## src/rtl/uart_pkg.sv

```systemverilog
// Shared UART definitions: receiver FSM encodings, baud divider helper,
// and default line settings common to the transmitter and receiver.
package uart_pkg;

  localparam int CLK_FREQ_DEF = 50_000_000;
  localparam int BAUD_DEF     = 115200;

  localparam logic [2:0] ST_IDLE   = 3'd0;
  localparam logic [2:0] ST_START  = 3'd1;
  localparam logic [2:0] ST_DATA   = 3'd2;
  localparam logic [2:0] ST_PARITY = 3'd3;
  localparam logic [2:0] ST_STOP   = 3'd4;
  localparam logic [2:0] ST_BREAK  = 3'd5;

  function automatic int baud_div(
    input int clk_freq,
    input int baud,
    input int os
  );
    return clk_freq / (baud * os);
  endfunction

endpackage

```

## src/rtl/uart_baud_tick.sv

```systemverilog
// Baud-rate tick generator: one-cycle strobe every DIV clocks,
// with a synchronous restart that realigns the phase.
module uart_baud_tick #(
  parameter int DIV = 27
) (
  input  logic clk,
  input  logic rst_n,
  input  logic restart,
  output logic tick
);

  localparam int W = (DIV > 1) ? $clog2(DIV) : 1;
  localparam logic [W-1:0] LAST = W'(DIV - 1);

  logic [W-1:0] cnt;

  always_ff @(posedge clk or negedge rst_n) begin
    if (!rst_n) begin
      cnt <= '0;
    end else if (restart) begin
      cnt <= '0;
    end else if (cnt == LAST) begin
      cnt <= '0;
    end else begin
      cnt <= cnt + W'(1);
    end
  end

  assign tick = (cnt == LAST) && !restart;

endmodule

```

## src/rtl/uart_rx_os.sv

```systemverilog
// Oversampling 8N1 UART receiver with optional parity, one-entry
// holding register (VALID/READY) and framing/parity/overrun pulses.
module uart_rx_os
  import uart_pkg::*;
#(
  parameter int CLK_FREQ   = CLK_FREQ_DEF,
  parameter int BAUD       = BAUD_DEF,
  parameter int OVERSAMPLE = 16,
  parameter int PARITY_EN  = 0,
  parameter int PARITY_ODD = 0
) (
  input  logic       CLK,
  input  logic       RST,
  input  logic       RX,
  output logic [7:0] DATA_R,
  output logic       VALID_R,
  input  logic       READY_R,
  output logic       FRAME_ERR,
  output logic       PARITY_ERR,
  output logic       OVERRUN
);

  localparam int DIV = baud_div(CLK_FREQ, BAUD, OVERSAMPLE);
  localparam int SW  = $clog2(OVERSAMPLE);
  localparam logic [SW-1:0] S_MID = SW'(OVERSAMPLE / 2 - 1);
  localparam logic [SW-1:0] S_END = SW'(OVERSAMPLE - 1);
  localparam bit P_EN  = (PARITY_EN != 0);
  localparam bit P_ODD = (PARITY_ODD != 0);

  logic          rx_s1;
  logic          rx_s2;
  logic          rx_d;
  logic [2:0]    state;
  logic [SW-1:0] scnt;
  logic [2:0]    bcnt;
  logic [7:0]    shreg;
  logic          par_bad;
  logic          tick;
  logic          fall;
  logic          start_edge;
  logic          smp;
  logic          done;
  logic          ferr_now;

  always_ff @(posedge CLK or negedge RST) begin
    if (!RST) begin
      rx_s1 <= 1'b1;
      rx_s2 <= 1'b1;
      rx_d  <= 1'b1;
    end else begin
      rx_s1 <= RX;
      rx_s2 <= rx_s1;
      rx_d  <= rx_s2;
    end
  end

  assign fall       = rx_d && !rx_s2;
  assign start_edge = (state == ST_IDLE) && fall;

  uart_baud_tick #(
    .DIV (DIV)
  ) u_tick (
    .clk     (CLK),
    .rst_n   (RST),
    .restart (start_edge),
    .tick    (tick)
  );

  // start bit is checked at half a bit, every later bit one full bit on
  always_comb begin
    smp = 1'b0;
    if (tick) begin
      if (state == ST_START) smp = (scnt == S_MID);
      else                   smp = (scnt == S_END);
    end
  end

  assign done     = (state == ST_STOP) && smp && rx_s2;
  assign ferr_now = (state == ST_STOP) && smp && !rx_s2;

  always_ff @(posedge CLK or negedge RST) begin
    if (!RST) begin
      state   <= ST_IDLE;
      scnt    <= '0;
      bcnt    <= '0;
      shreg   <= '0;
      par_bad <= 1'b0;
    end else begin
      case (state)
        ST_IDLE: begin
          if (fall) begin
            state <= ST_START;
            scnt  <= '0;
          end
        end
        ST_START: begin
          if (tick) scnt <= smp ? '0 : scnt + SW'(1);
          if (smp) begin
            state   <= rx_s2 ? ST_IDLE : ST_DATA;
            bcnt    <= '0;
            par_bad <= 1'b0;
          end
        end
        ST_DATA: begin
          if (tick) scnt <= smp ? '0 : scnt + SW'(1);
          if (smp) begin
            shreg <= {rx_s2, shreg[7:1]};
            bcnt  <= (bcnt == 3'd7) ? 3'd0 : bcnt + 3'd1;
            if (bcnt == 3'd7) state <= P_EN ? ST_PARITY : ST_STOP;
          end
        end
        ST_PARITY: begin
          if (tick) scnt <= smp ? '0 : scnt + SW'(1);
          if (smp) begin
            par_bad <= rx_s2 ^ (^shreg) ^ P_ODD;
            state   <= ST_STOP;
          end
        end
        ST_STOP: begin
          if (tick) scnt <= smp ? '0 : scnt + SW'(1);
          if (smp) state <= rx_s2 ? ST_IDLE : ST_BREAK;
        end
        ST_BREAK: begin
          if (rx_s2) state <= ST_IDLE;
        end
        default: state <= ST_IDLE;
      endcase
    end
  end

  always_ff @(posedge CLK or negedge RST) begin
    if (!RST) begin
      DATA_R     <= '0;
      VALID_R    <= 1'b0;
      FRAME_ERR  <= 1'b0;
      PARITY_ERR <= 1'b0;
      OVERRUN    <= 1'b0;
    end else begin
      FRAME_ERR  <= ferr_now;
      PARITY_ERR <= done && par_bad && P_EN;
      OVERRUN    <= done && VALID_R && !READY_R;
      if (done && (!VALID_R || READY_R)) begin
        DATA_R  <= shreg;
        VALID_R <= 1'b1;
      end else if (VALID_R && READY_R) begin
        VALID_R <= 1'b0;
      end
    end
  end

endmodule

```

## config.mk

```make
export PLATFORM = ihp-sg13g2
export DESIGN_NAME = uart_rx_os
export DESIGN_NICKNAME = d
export VERILOG_FILES = /design/src/rtl/uart_pkg.sv /design/src/rtl/uart_baud_tick.sv /design/src/rtl/uart_rx_os.sv
export SDC_FILE = /design/constraint.sdc
export NUM_CORES = 1
export LEC_CHECK = 0
export ABC_AREA = 1
export ABC_CLOCK_PERIOD_IN_PS = 2150
export BUFFER_PORTS_ARGS = -buffer_cell sg13g2_buf_2
export CORE_ASPECT_RATIO = 0.8
export CORE_MARGIN = 18
export CORE_UTILIZATION = 62
export DETAILED_ROUTE_END_ITERATION = 8
export PLACE_DENSITY = 0.95
export SLEW_MARGIN = 0
export SYNTH_ARGS = -nofsm -noshare
export SYNTH_HDL_FRONTEND = slang
export SYNTH_SLANG_ARGS = --single-unit
```

## constraint.sdc

```tcl
create_clock -name CLK -period 2.15 [get_ports CLK]
set_clock_uncertainty 0.1 [all_clocks]
set_input_delay 0.215 -clock CLK [delete_from_list [all_inputs] [get_ports CLK]]
set_output_delay 0.215 -clock CLK [all_outputs]
set_load 0.01 [all_outputs]
```

## ihp-sg13g2_excerpts/config.mk

```make
# From ihp-sg13g2/config.mk (excerpt)
# The design's config.mk overrides what is set with ?=.
export DONT_USE_CELLS += \
sg13g2_lgcp_1 \
sg13g2_sighold \
sg13g2_slgcp_1 \
sg13g2_dfrbp_2
export CORE_MARGIN ?= 17.5
export PLACE_DENSITY ?= 0.65
export MIN_ROUTING_LAYER    ?= Metal2
export MAX_ROUTING_LAYER    ?= Metal5
```

## ihp-sg13g2_excerpts/tech.lef

```lef
# From ihp-sg13g2/lef/sg13g2_tech.lef (excerpt)
LAYER Metal1
  TYPE ROUTING ;
  DIRECTION HORIZONTAL ;
  PITCH 0.42 ;
  WIDTH 0.16 ;
END Metal1
LAYER Metal2
  TYPE ROUTING ;
  DIRECTION VERTICAL ;
  PITCH 0.48 ;
  WIDTH 0.20 ;
END Metal2
LAYER Metal3
  TYPE ROUTING ;
  DIRECTION HORIZONTAL ;
  PITCH 0.42 ;
  WIDTH 0.20 ;
END Metal3
LAYER Metal4
  TYPE ROUTING ;
  DIRECTION VERTICAL ;
  PITCH 0.48 ;
  WIDTH 0.20 ;
END Metal4
LAYER Metal5
  TYPE ROUTING ;
  DIRECTION HORIZONTAL ;
  PITCH 0.42 ;
  WIDTH 0.20 ;
END Metal5
# From ihp-sg13g2/lef/sg13g2_stdcell.lef (excerpt)
SITE CoreSite
  CLASS CORE ;
  SIZE 0.48 BY 3.78 ;
END CoreSite
```

## ihp-sg13g2_excerpts/setRC.tcl

```tcl
# From ihp-sg13g2/setRC.tcl (excerpt)
# Resistance in kohm and capacitance in pF, per um of wire. Final timing uses extracted values instead.
set_layer_rc -layer Metal2 -resistance 2.53519E-03 -capacitance 1.69121E-04
set_layer_rc -layer Metal3 -resistance 1.54329E-03 -capacitance 1.82832E-04
set_layer_rc -layer Metal4 -resistance 6.31424E-04 -capacitance 1.66454E-04
set_layer_rc -layer Metal5 -resistance 6.84051E-04 -capacitance 8.57431E-05
set_wire_rc -signal -resistance 2.07259E-03 -capacitance 1.73072E-04
set_wire_rc -clock -resistance 2.48603E-03 -capacitance 1.44812E-04
```

## ihp-sg13g2_excerpts/cells.lib

```liberty
/* Excerpt of the cell library that the flow read, with its values unchanged. It holds, for a
   selection of cell families, the type with the most total area after synthesis (run 1). It also
   covers part of the worst setup path after layout (run 1). Some of that path's arcs have their
   delay table, with only the index points near the path's slews and loads. Further tables are
   examples, with their first few index points only. Other cells, attributes and tables are omitted.
   */
/* ihp-sg13g2/lib/sg13g2_stdcell_typ_1p20V_25C.lib */
library (sg13g2_stdcell_typ_1p20V_25C) {
  delay_model : table_lookup;
  capacitive_load_unit (1,pf);
  leakage_power_unit : "1pW";
  time_unit : "1ns";
  voltage_unit : "1V";
  input_threshold_pct_fall : 50;
  input_threshold_pct_rise : 50;
  nom_temperature : 25;
  nom_voltage : 1.2;
  output_threshold_pct_fall : 50;
  output_threshold_pct_rise : 50;
  slew_lower_threshold_pct_fall : 20;
  slew_lower_threshold_pct_rise : 20;
  slew_upper_threshold_pct_fall : 80;
  slew_upper_threshold_pct_rise : 80;
  operating_conditions (sg13g2_stdcell_typ_1p20V_25C) {
    process : 1;
    temperature : 25;
    voltage : 1.2;
  }
  lu_table_template (TIMING_DELAY_7x7ds1) {
    variable_1 : input_net_transition;
    variable_2 : total_output_net_capacitance;
  }
  power_lut_template (passive_POWER_7x1ds1) {
    variable_1 : input_transition_time;
  }
  cell (sg13g2_a21oi_1) {
    area : 9.072;
    cell_leakage_power : 114.477;
    pin (Y) {
      direction : "output";
      function : "!((A1*A2)+B1)";
    }
    pin (A1) {
      direction : "input";
      capacitance : 0.00301392;
    }
    pin (A2) {
      direction : "input";
      capacitance : 0.00304949;
    }
    pin (B1) {
      direction : "input";
      capacitance : 0.00287829;
    }
  }
  cell (sg13g2_buf_1) {
    area : 7.2576;
    pin (X) {
      direction : "output";
      function : "A";
      timing () {
        related_pin : "A";
        timing_sense : positive_unate;
        timing_type : combinational;
        cell_fall (TIMING_DELAY_7x7ds1) {
          index_1 ("0.0966, 0.174, 0.3294");
          index_2 ("0.001, 0.0234, 0.039");
          values ( \
            "0.0854813, 0.142136, 0.177085", \
            "0.105421, 0.163464, 0.198522", \
            "0.132725, 0.194589, 0.229552" \
          );
        }
      }
    }
    pin (A) {
      direction : "input";
      capacitance : 0.00226339;
    }
  }
  cell (sg13g2_dfrbpq_1) {
    area : 48.9888;
    cell_leakage_power : 510.516;
    pin (Q) {
      direction : "output";
      function : "IQ";
    }
    pin (CLK) {
      direction : "input";
      capacitance : 0.00276968;
      internal_power () {
        rise_power (passive_POWER_7x1ds1) {
          index_1 ("0.0186, 0.0966, 0.174");
          values ( \
            "0.0110468, 0.0106605, 0.0106869" \
          );
        }
      }
    }
    pin (D) {
      direction : "input";
      capacitance : 0.00141962;
    }
    pin (RESET_B) {
      direction : "input";
      capacitance : 0.00508666;
    }
    ff (IQ,IQN) {
      clear : "RESET_B'";
      clocked_on : "CLK";
      next_state : "D";
    }
  }
  cell (sg13g2_inv_1) {
    area : 5.4432;
    pin (Y) {
      direction : "output";
      function : "!(A)";
      timing () {
        related_pin : "A";
        timing_sense : negative_unate;
        timing_type : combinational;
        cell_rise (TIMING_DELAY_7x7ds1) {
          index_1 ("0.0186, 0.0966, 0.174");
          index_2 ("0.001, 0.0234, 0.039");
          values ( \
            "0.0205647, 0.0848969, 0.128137", \
            "0.0398334, 0.127379, 0.172342", \
            "0.0494593, 0.16103, 0.211237" \
          );
        }
      }
    }
    pin (A) {
      direction : "input";
      capacitance : 0.00286745;
    }
  }
  cell (sg13g2_nand2_1) {
    area : 7.2576;
    cell_leakage_power : 81.2456;
    pin (Y) {
      direction : "output";
      function : "!(A*B)";
    }
    pin (A) {
      direction : "input";
      capacitance : 0.00288593;
    }
    pin (B) {
      direction : "input";
      capacitance : 0.00297812;
    }
  }
  cell (sg13g2_nand3_1) {
    area : 9.072;
    pin (Y) {
      direction : "output";
      function : "!(A*B*C)";
      timing () {
        related_pin : "A";
        timing_sense : negative_unate;
        timing_type : combinational;
        cell_rise (TIMING_DELAY_7x7ds1) {
          index_1 ("0.0186, 0.0966, 0.174");
          index_2 ("0.0234, 0.039");
          values ( \
            "0.0893872, 0.132626", \
            "0.132368, 0.176997", \
            "0.166523, 0.216295" \
          );
        }
      }
    }
    pin (A) {
      direction : "input";
      capacitance : 0.00287977;
    }
    pin (B) {
      direction : "input";
      capacitance : 0.00300949;
    }
    pin (C) {
      direction : "input";
      capacitance : 0.00297917;
    }
  }
  cell (sg13g2_nor2_1) {
    area : 7.2576;
    cell_leakage_power : 82.9235;
    pin (Y) {
      direction : "output";
      function : "!(A+B)";
    }
    pin (A) {
      direction : "input";
      capacitance : 0.00304068;
    }
    pin (B) {
      direction : "input";
      capacitance : 0.00291906;
    }
  }
  cell (sg13g2_nor2b_2) {
    area : 12.7008;
    pin (Y) {
      direction : "output";
      function : "!(A+!B_N)";
      timing () {
        related_pin : "A";
        timing_sense : negative_unate;
        timing_type : combinational;
        cell_rise (TIMING_DELAY_7x7ds1) {
          index_1 ("0.0186, 0.0966, 0.174");
          index_2 ("0.001, 0.0468");
          values ( \
            "0.0307219, 0.166918", \
            "0.0513053, 0.202243", \
            "0.0617032, 0.235822" \
          );
        }
      }
    }
    pin (A) {
      direction : "input";
      capacitance : 0.00567165;
    }
    pin (B_N) {
      direction : "input";
      capacitance : 0.00268047;
    }
  }
  cell (sg13g2_o21ai_1) {
    area : 9.072;
    cell_leakage_power : 126.64;
    pin (Y) {
      direction : "output";
      function : "!((A1+A2)*B1)";
      timing () {
        related_pin : "A2";
        timing_sense : negative_unate;
        timing_type : combinational;
        cell_rise (TIMING_DELAY_7x7ds1) {
          index_1 ("0.0186, 0.0966, 0.174");
          index_2 ("0.001, 0.0234, 0.039");
          values ( \
            "0.0584838, 0.216364, 0.323736", \
            "0.0878974, 0.251992, 0.359716", \
            "0.108542, 0.286795, 0.394957" \
          );
        }
      }
    }
    pin (A1) {
      direction : "input";
      capacitance : 0.00337155;
    }
    pin (A2) {
      direction : "input";
      capacitance : 0.0033406;
    }
    pin (B1) {
      direction : "input";
      capacitance : 0.00320963;
    }
  }
}
```

# --- Cells and area after synthesis (run 1), for the excerpt's cell types ---
synth_cells_by_type:
  columns: ["cell_type", "count", "total_area_um2"]
  rows:
  - ["dfrbpq_1", 37, 1812.6]
  - ["nand2_1", 41, 297.6]
  - ["nand3_1", 18, 163.3]
  - ["nor2_1", 16, 116.1]
  - ["a21oi_1", 11, 99.8]
  - ["o21ai_1", 11, 99.8]
  - ["inv_1", 16, 87.1]
  - ["nor2b_2", 2, 25.4]
  - ["buf_1", 3, 21.8]
  - ["types not in the excerpt (16)", 33, 379.2]
  - ["all cells", 188, 3102.6]

# --- Worst setup path after layout (run 1), arc by arc ---
# With extracted wires. A load is pins plus wire; the timer also models wire resistance, so a delay can differ from the table's value at that load.
layout_path_start:
  path_type: "register to register"
  launch_clk_at_ns: 0.2131
layout_arcs:
  columns: ["cell_type", "pins", "edge_in_out", "input_wire_delay_ns", "input_transition_ns", "fanout", "load_pF", "arc_delay_ns"]
  rows:
  - ["dfrbpq_1", "CLK to Q", "rise to fall", 0.0000, 0.0394, 7, 0.0348, 0.2438]
  - ["inv_1", "A to Y", "fall to rise", 0.0010, 0.1120, 2, 0.0126, 0.0892]
  - ["nor2_2", "B to Y", "rise to fall", 0.0002, 0.0738, 2, 0.0105, 0.0510]
  - ["nand3_1", "A to Y", "fall to rise", 0.0001, 0.0331, 5, 0.0251, 0.1018]
  - ["nand2_2", "A to Y", "rise to fall", 0.0006, 0.1201, 1, 0.0060, 0.0664]
  - ["nor2b_2", "A to Y", "fall to rise", 0.0000, 0.0471, 4, 0.0214, 0.1010]
  - ["nand3_1", "A to Y", "rise to fall", 0.0002, 0.1053, 6, 0.0303, 0.2623]
  - ["buf_1", "A to X", "fall to fall", 0.0006, 0.2730, 8, 0.0324, 0.2033]
  - ["o21ai_1", "A2 to Y", "fall to rise", 0.0005, 0.1081, 1, 0.0047, 0.1186]
layout_capture:
  arrival_time_ns: 1.4536
  t_required_ns: 2.1294
  slack_ns: 0.6758

==> summary.txt, run 1 <==
Finish
  – Share of cells above drive strength 1: 16.89%
  – Commonest non-fill, non-tap cell in the layout: nand2_1
  – Design area: 3382 sq um
  – Finished Layout Cells: 219
  – Antenna Cells: 0
  – Layout area overhead: 9.006%
  – Layout net count: 222
  – Most frequent cells in the layout: 41 x nand2_1, 37 x dfrbpq_1, 19 x inv_1, 18 x nand3_1, 16 x nor2_1

Synth
  – Syn Nets: between 150 and 200
  – Syn avg cell area: 16.50 sq um
  – Post-Syn Area: about 3100 sq um
  – Cells after synthesis: 188
  – FF+latch count, synth: 37
  – Unique cell type count in the Yosys netlist: 25
  – Yosys warns: 1
  – Register area share after synthesis: roughly three fifths

Floorplanning
  – Die Span Y: 99.27 um
  – Die X-Extent: 115.1 um
  – Row cnt: 16
  – TAP cells: 0
  – Full die area: 11430 sq um
  – Initial Util: 65.17%
  – Core ar.: 4761 sq um
  – I/O pins: 16

CTS
  – Total CTS buffers: 9
  – Max Buffers Root-to-Sink: 2
  – Root Buffer Master: buf_4
  – CTS H-tree lvls: 3
  – Clock sink count: 37
  – CTS tree: built
  – Clk Latency, worst-skew pair: 0.21 ns
  – Reg clk slew, reported paths: roughly 0.040 ns

GRT
  – First-pass GRT wire length: about 7600 um
  – Antenna violations before repair: 0
  – GRT Overall Usage: 6.133%
  – GRT overflow: 0
  – Vias in the first global route: 1358
  – Maximum number of pins on one net before global-route repair: 9

Timing
  – Relative slew slack: 89.11%
  – # setup viols final: 0
  – Count of pins over their slew limit: 0
  – Max-fanout violation count: 0
  – Final Critical Period: around 1.5 ns
  – Fin. Hold Viols: 0
  – Worst Hold Margin: 0.1001 ns
  – RSZ-0062 raised after global routing: no
  – Fmax: 0.6783 GHz
  – Fin crit share: ~69%
  – TNS Setup: 0 ns
  – Slew @ Worst Pin: 0.2730 ns

Critical path
  – Critical-path maximum fanout: 8
  – R2R Path Start: rx_s2$_DFF_PN1_
  – Worst Setup SP: rx_s2$_DFF_PN1_
  – Critical Path Start Type: flip-flop
  – Worst Path Required: 2.13 ns
  – Critical Path AT: roughly 1.5 ns
  – Kind of end point of the critical path: flip-flop
  – Critical path type: reg2reg

Outcome
  – Status: complete, no violations

Placed design
  – Final Wtd Congestion: 0.4566
  – PortBufs: 14
  – Placed inst area: 3219 sq um
  – Post-DP HPWL: 3369 um
  – Placed insts: 206

Drt
  – DRC Markers: 0
  – Drt wl/cell: between 20 and 25 um
  – Routed wire length: 4500 um
  – Vias: 1273
  – DRT iter0 DRCs: 85
  – Via/cell ratio: 5.813
  – DRT antenna net count: 0
  – Drt first pass iters: 4

Power and ir drop
  – Power Density: between 500 and 600 nW/um^2
  – Worst VDD drop: just under 8 mV
  – Leakage: 105.0 nW

Min path
  – HP Start: rx_s1$_DFF_PN1_
  – Worst Hold Class: reg2reg

Flow run
  – Max cap viols: 0
[flip-flops by register name, indices dropped and copies added, names as in the netlist]
name        flops
DATA_R          8
shreg           8
u_tick.cnt      5
scnt            4
bcnt            3
state           3
FRAME_ERR       1
OVERRUN         1
VALID_R         1
rx_d            1
rx_s1           1
rx_s2           1
[layout make-up]
| cell class | count | area (sq um) |
|---|---|---|
| Fill cell | 213 | 1379 |
| Sequential cell | 37 | 1813 |
| Clock buffer | 9 | 130.6 |
| Inverter | 18 | 101.6 |
| Tie cell | 1 | 7.258 |
| Clock inverter | 3 | 16.33 |
| Timing Repair Buffer | 25 | 215.9 |
| Multi-Input combinational cell | 126 | 1098 |
[cell usage after synthesis, drive strengths merged]
cell,count,area share (%)
nand3,18,5.3
tielo,1,0.23
nand2b,3,0.88
dfrbpq,37,58
nor3,5,1.7
or3,1,0.41
o21ai,11,3.2
inv,18,3.3
nand2,47,12
nor2,19,4.8
nor4,1,0.35
a22oi,1,0.35
xnor2,2,0.94
xor2,1,0.47
buf,6,2.7
nor2b,4,1.4
a21oi,11,3.2
nand4,2,0.70
[routing by layer]
layer / track usage [%] / share of wire, % / vias up / routed length [um]
Metal2: 15.19 / 53 / 563 / 2387
Metal5: 0 / 0 / - / 0
Metal3: 9.954 / 45 / 17 / 2009
Metal4: 0 / 2.3 / 0 / 103
Metal1: - / - / 693 / -
[cells by family after synthesis]
group                     after synthesis  share of synthesized area, %
AOI/OAI and AO/OA                      23                         6.782
xor gates and xnor gates                3                         1.404
buffers and inverters                  24                         5.965
DFF                                    37                         58.42
other                                   1                        0.2339
and+or+nand+nor                       100                         27.19
[where the power goes]
| part | total, mW | switching [mW] | internal (mW) |
|---|---|---|---|
| clock network | 0.301 | 0.143 | 0.157 |
| registers | 1.11 | 0.0586 | 1.05 |
| logic | 0.292 | 0.187 | 0.105 |
| total | 1.70 | 0.389 | 1.32 |
[final timing paths]
check,slack (ns),cells after the start,end
worst max register to register,0.68,8,shreg[5]$_DFFE_PN0P_
min in group asynchronous,0.29,2,shreg[5]$_DFFE_PN0P_
worst min-delay path,0.10,0,rx_s2$_DFF_PN1_
max in group asynchronous,1.36,3,u_tick.cnt[0]$_DFF_PN0_
worst max-delay path,0.68,8,shreg[5]$_DFFE_PN0P_
worst min register to register,0.10,0,rx_s2$_DFF_PN1_
[critical path, stage by stage, from the launching register on]
cell and delay, ns:
dfrbpq_1 0.24, inv_1 0.09, nor2_2 0.05, nand3_1 0.10, nand2_2 0.07, nor2b_2 0.10
nand3_1 0.26, buf_1 0.20, o21ai_1 0.12
[stage by stage]
step	power, mW	setup WS, ns	util (%)
floorplan	1.350	1.016	-
global placement	1.391	0.8257	67.61
detailed placement	1.404	0.7142	67.61
CTS	1.706	0.6949	71.04
global route	1.783	0.5328	71.04
finish	1.705	0.6758	71.04
[repair_timing]
action	4_1_cts	5_1_grt
gates resized for setup	0	0
endpoints found under the hold margin	1	0
setup buffers	0	0
hold buffers	1	0
Power figures use the tool's default switching activity.
==> run 2: changes to the inputs <==
--- a/config.mk
+++ b/config.mk
@@ -6,13 +6,13 @@
 export NUM_CORES = 1
 export LEC_CHECK = 0
 export ABC_AREA = 1
-export ABC_CLOCK_PERIOD_IN_PS = 2150
+export ABC_CLOCK_PERIOD_IN_PS = 1500
 export BUFFER_PORTS_ARGS = -buffer_cell sg13g2_buf_2
 export CORE_ASPECT_RATIO = 0.8
 export CORE_MARGIN = 18
-export CORE_UTILIZATION = 62
+export CORE_UTILIZATION = 58
 export DETAILED_ROUTE_END_ITERATION = 8
-export PLACE_DENSITY = 0.95
+export PLACE_DENSITY = 0.91
 export SLEW_MARGIN = 0
 export SYNTH_ARGS = -nofsm -noshare
 export SYNTH_HDL_FRONTEND = slang
==> constraint.sdc (replaced) <==
create_clock -name CLK -period 1.5 [get_ports CLK]
set_clock_uncertainty 0.1 [all_clocks]
set_input_delay 0.15 -clock CLK [delete_from_list [all_inputs] [get_ports CLK]]
set_output_delay 0.15 -clock CLK [all_outputs]
set_load 0.01 [all_outputs]
==> run 2 against run 1 <==
Effect of this change: maximum frequency grew 6.6%; register-to-register slack lost 0.56 ns; clock power grew 49%; final area grew 1.3%; global-route usage shrank 0.37 points; highest routed layer unchanged.
==> summary.txt, run 2 (synthesis results as in run 1) <==
Outcome
  – Status: complete, no violations

Timing
  – # setup viols final: 0
  – Fin crit share: just over 90%
  – Relative slew slack: 89.09%
  – Worst Slack Setup Final: 0.1173 ns
  – TNS Setup: 0 ns
  – Fin. Hold Viols: 0
  – Slew @ Worst Pin: roughly 0.27 ns
  – Fmax: 0.7232 GHz
  – Count of pins over their slew limit: 0
  – Max-fanout violation count: 0
  – RSZ-0062 raised after global routing: no
  – Final Critical Period: 1.383 ns

Flow run
  – Max cap viols: 0

Drt
  – Routed wire length: 4578 um
  – Via/cell ratio: 5.973
  – Drt first pass iters: 4
  – Vias: between 1000 and 1500
  – Routed length on Metal2: 2503 um
  – DRC Markers: 0
  – DRT antenna net count: 0
  – DRT iter0 DRCs: 96
  – Metal3 wire len: about 2000 um
  – Max layer used: Metal4
  – Drt wl/cell: 20.53 um
  – WL Metal4: 68 um

CTS
  – Total CTS buffers: 9
  – CTS tree: built
  – Reg clk slew, reported paths: around 0.04 ns
  – Clock sink count: 37
  – CTS H-tree lvls: 3
  – Max Buffers Root-to-Sink: 2
  – Clk Latency, worst-skew pair: 0.22 ns
  – Root Buffer Master: buf_4

Finish
  – Fillcell total: 258
  – Most frequent cells in the layout: 41 x nand2_1, 36 x dfrbpq_1, 19 x inv_1, 18 x nand3_1, 18 x buf_2
  – Layout area overhead: 10.47%
  – Register area: 1814 sq um
  – Commonest non-fill, non-tap cell in the layout: nand2_1
  – Biggest regs: DATA_R: 8 flops, shreg: 8 flops, u_tick.cnt: 5 flops
  – Area of the multi-input gates: 1098 sq um
  – Antenna Cells: 0
  – Share of cells above drive strength 1: 19.28%
  – Layout net count: 226

Placed design
  – Worst slack, placed: 0.1186 ns
  – PortBufs: 14
  – Post-DP HPWL: 3471 um
  – Final Wtd Congestion: approximately 0.45

Floorplanning
  – Core ar.: between 5000 and 6000 sq um
  – Full die area: 11940 sq um
  – I/O pins: 16
  – Initial Util: 59.52%
  – Die Span Y: 101.4 um
  – Die X-Extent: 117.8 um
  – Row cnt: 17
  – TAP cells: 0

Critical path
  – Critical path type: reg2reg
  – Worst Path Required: 1.50 ns
  – Reg2reg end: shreg[6]$_DFFE_PN0P_
  – CP max-delay cell: nand3_1
  – Top cell by count, worst path: nand3_1
  – Worst Setup SP: state[1]$_DFFE_PN0P_
  – CP Cell Sequence: nor2_2 -> nand3_1 -> nand2_2 -> nor2b_2 -> nand3_1 -> buf_4 -> buf_1 -> nor2_1 -> a21oi_1
  – Worst setup path endpoint: shreg[6]$_DFFE_PN0P_
  – R2R Path Start: state[1]$_DFFE_PN0P_
  – Critical Path Start Type: flip-flop
  – Critical-path maximum fanout: 7
  – Kind of end point of the critical path: flip-flop
  – Crit path largest cell delay: roughly 0.26 ns
  – Reg2Reg Depth: 9
  – Critical Path AT: between 1 and 1.5 ns
  – FF-to-FF setup slack: 0.12 ns

Power and ir drop
  – Power Density: 719.6 nW/um^2
  – Leakage: 129.3 nW
  – Worst VDD drop: 10.10 mV

GRT
  – Antenna violations before repair: 0
  – Vias in the first global route: around 1400
  – Maximum number of pins on one net before global-route repair: 9
  – GRT overflow: 0
  – First-pass GRT wire length: about 7800 um
  – GRT Overall Usage: 5.759%

Min path
  – Worst Hold Class: in2async
run 2: cell type report:
cell class,count,share of cell area [%]
Multi-Input combinational cell,126,32.03
Clock buffer,9,3.812
Clock inverter,3,0.4764
Timing Repair Buffer,29,7.570
Tie cell,1,0.2118
Inverter,18,2.965
Sequential cell,37,52.94
run 2: worst max-delay path, delay by kind of cell (launching register included):
kind	cells	cell delay, ns
AND/OR/NAND/NOR	6	0.63
flip-flops	1	0.23
buffers and inverters	2	0.24
AO/OA/AOI/OAI	1	0.07
run 2: through the flow:
step / instance area, sq um / power (mW) / cells / hold slack [ns] / util, %
CTS: 3402 / 2.464 / 221 / 0.04765 / 65.26
finish: 3427 / 2.466 / 223 / 0.05288 / 65.75
global route: 3427 / 2.589 / 223 / 0.03824 / 65.75
floorplan: 3103 / 1.935 / 188 / 0.08358 / -
detailed placement: 3239 / 2.018 / 208 / 0.08422 / 62.13
global placement: 3239 / 1.995 / 208 / 0.08459 / 62.13
run 2: layer usage:
layer / vias to the layer above / global-route usage [%]
Metal2: 612 / 15.03
Metal4: 0 / 0
Metal5: - / 0
Metal3: 18 / 8.780
Metal1: 702 / -
run 2: worst min-delay path by stage:
stage                    start               endpoint  slack, ns  depth (start not counted)
6_report                   RST  DATA_R[1]$_DFFE_PN0P_       0.05                          1
3_5_place_dp   rx_s1$_DFF_PN1_        rx_s2$_DFF_PN1_       0.08                          0
4_1_cts                    RST  DATA_R[1]$_DFFE_PN0P_       0.05                          1
5_1_grt                    RST  DATA_R[4]$_DFFE_PN0P_       0.04                          1
2_1_floorplan  rx_s1$_DFF_PN1_        rx_s2$_DFF_PN1_       0.08                          0
3_3_place_gp   rx_s1$_DFF_PN1_        rx_s2$_DFF_PN1_       0.08                          0
run 2: repair_timing:
action | in CTS | in global routing
endpoints found under the setup margin | 0 | 11
hold buffers | 1 | 0
setup buffers | 0 | 2
hold endpoints to repair | 1 | 0
resized for setup | 0 | 2
run 2: report_power, final:
part / total, mW / internal (mW) / switching, mW
logic: 0.422 / 0.152 / 0.270
clock network: 0.448 / 0.226 / 0.223
registers: 1.60 / 1.51 / 0.0835
total: 2.47 / 1.89 / 0.576
==> run 3: changes to the inputs <==
--- a/config.mk
+++ b/config.mk
@@ -10,9 +10,9 @@
 export BUFFER_PORTS_ARGS = -buffer_cell sg13g2_buf_2
 export CORE_ASPECT_RATIO = 0.8
 export CORE_MARGIN = 18
-export CORE_UTILIZATION = 58
+export CORE_UTILIZATION = 50
 export DETAILED_ROUTE_END_ITERATION = 8
-export PLACE_DENSITY = 0.91
+export PLACE_DENSITY = 0.81
 export SLEW_MARGIN = 0
 export SYNTH_ARGS = -nofsm -noshare
 export SYNTH_HDL_FRONTEND = slang
==> run 3 against run 2 <==
Effect of this change: register-to-register slack improved by 0.06 ns; first-iteration DRC count shrank 10%; non-clock buffer count unchanged; largest cell class unchanged; largest power group unchanged; hold slack better by 0.017 ns; final area fell by 0.16%; critical endpoint is now bcnt[2]$_DFFE_PN0P_; worst setup slack better by 0.064 ns.
==> summary.txt, run 3 (synthesis results as in run 1) <==
Outcome
  – Status: complete, no violations

Critical path
  – Critical-path maximum fanout: 6
  – CP Cell Sequence: inv_1 -> nor3_2 -> xor2_1 -> nand3_1 -> buf_4 -> buf_1 -> nand2_2 -> nand2_1 -> nand2_1
  – Critical Path AT: 1.32 ns
  – Critical Path Start Type: flip-flop
  – Critical path's top delay family: simple AND/OR/NAND/NOR gates
  – Crit path largest cell delay: 0.25 ns
  – Critical path type: reg2reg
  – Worst Path Required: 1.50 ns
  – CP max-delay cell: dfrbpq_1
  – Kind of end point of the critical path: flip-flop
  – WP buf/inv: 3
  – Top cell by count, worst path: nand2_1

Timing
  – Final Critical Period: 1.319 ns
  – Relative slew slack: 89.47%
  – TNS Setup: 0 ns
  – Max-fanout violation count: 0
  – Count of pins over their slew limit: 0
  – RSZ-0062 raised after global routing: no
  – Worst Slack Setup Final: 0.1812 ns
  – # setup viols final: 0
  – Fin crit share: roughly 90%
  – Fin. Hold Viols: 0
  – Fmax: 0.7582 GHz
  – Slew @ Worst Pin: 0.2641 ns

Drt
  – DRC Markers: 0
  – Drt first pass iters: 4
  – DRT iter0 DRCs: 86
  – DRT antenna net count: 0
  – WL Metal4: approximately 23 um
  – Routed wire length: ~4400 um
  – Via/cell ratio: approximately 5.5
  – Routed length on Metal2: approximately 2200 um
  – Vias: 1235
  – Drt wl/cell: 19.54 um
  – Metal3 wire len: around 2100 um

GRT
  – GRT Overall Usage: 5.178%
  – Antenna violations before repair: 0
  – GRT overflow: 0
  – First-pass GRT wire length: 7401 um
  – Maximum number of pins on one net before global-route repair: 9
  – Vias in the first global route: 1315

CTS
  – Clock sink count: 37
  – Total CTS buffers: 9
  – Root Buffer Master: buf_4
  – Max Buffers Root-to-Sink: 2
  – Reg clk slew, reported paths: 0.04 ns
  – Clk Latency, worst-skew pair: 0.22 ns
  – CTS H-tree lvls: 3
  – CTS tree: built

Placed design
  – Post-DP HPWL: about 3400 um
  – Worst slack, placed: 0.1471 ns
  – PortBufs: 14
  – Placed inst area: 3242 sq um
  – Final Wtd Congestion: 0.4658

Finish
  – Most frequent cells in the layout: 41 x nand2_1, 37 x dfrbpq_1, 19 x inv_1, 18 x nand3_1
  – Final Util: 57.57%
  – Share of cells above drive strength 1: 17.94%
  – Design area: 3422 sq um
  – Layout net count: 226
  – Antenna Cells: 0
  – Commonest non-fill, non-tap cell in the layout: nand2_1
  – Biggest regs: DATA_R: 8 flops, shreg: 8 flops, u_tick.cnt: 5 flops
  – Layout area overhead: 10.29%

Floorplanning
  – Initial Util: between 50% and 60%
  – I/O pins: 16
  – Die X-Extent: 124.1 um
  – Row cnt: 18
  – Full die area: 13210 sq um
  – Core ar.: 5944 sq um
  – TAP cells: 0
  – Die Span Y: between 100 and 150 um

Power and ir drop
  – Leakage: 172.2 nW
  – Power Density: approximately 700 nW/um^2
  – Worst VDD drop: 4.556 mV

Flow run
  – Max cap viols: 0

Min path
  – Worst Hold Class: in2async
-- run 3: changes by cell type in the layout (fill, tap and decap cells not counted) --
| cell | previous run | this run |
|---|---|---|
| buf_1 | 9 | 11 |
| dfrbpq_1 | 36 | 37 |
| buf_2 | 18 | 16 |
| dfrbpq_2 | 1 | 0 |
-- run 3: final timing paths --
kind	depth (start not counted)	end	from	slack, ns
worst max-delay path	9	bcnt[2]$_DFFE_PN0P_	state[0]$_DFFE_PN0P_	0.18
worst min-delay path	1	state[1]$_DFFE_PN0P_	RST	0.07
worst max register to register	9	bcnt[2]$_DFFE_PN0P_	state[0]$_DFFE_PN0P_	0.18
worst min register to register	0	rx_s2$_DFF_PN1_	rx_s1$_DFF_PN1_	0.10
max in group asynchronous	3	DATA_R[1]$_DFFE_PN0P_	RST	0.85
min in group CLK	3	VALID_R$_DFFE_PN0P_	READY_R	0.09
-- run 3: stage by stage --
stage | hold slack (ns) | instances | power, mW
global route | 0.06193 | 223 | 2.563
global placement | 0.08490 | 209 | 2.003
finish | 0.07034 | 223 | 2.446
floorplan | 0.08358 | 188 | 1.935
detailed placement | 0.08621 | 209 | 2.018
CTS | 0.06652 | 222 | 2.450
-- run 3: power by group --
part | total, mW | switching, mW | internal, mW
clock network | 0.433 | 0.208 | 0.225
logic | 0.419 | 0.266 | 0.153
registers | 1.59 | 0.0826 | 1.51
-- run 3: cell type report --
| type | count | area, sq um |
|---|---|---|
| tie | 1 | 7.258 |
| multi-input combinational | 126 | 1098 |
| inverter | 18 | 101.6 |
| clock buffer | 9 | 130.6 |
| fill | 326 | 2522 |
| sequential | 37 | 1813 |
| clock inverter | 3 | 16.33 |
| timing repair buffer | 29 | 255.8 |
-- run 3: what timing repair did --
action,in CTS,in global routing
hold endpoints to repair,1,0
setup endpoints to repair,0,4
setup buffers,0,1
hold buffers,1,0
gates resized for setup,0,1
-- run 3: layer usage --
metal   track usage, %  part of all wire [%]  up-vias
Metal1               -                     -      700
Metal2           13.15                    51      531
Metal3           8.298                    48        4
Metal4               0                  0.53        0
Metal5               0                     0        -
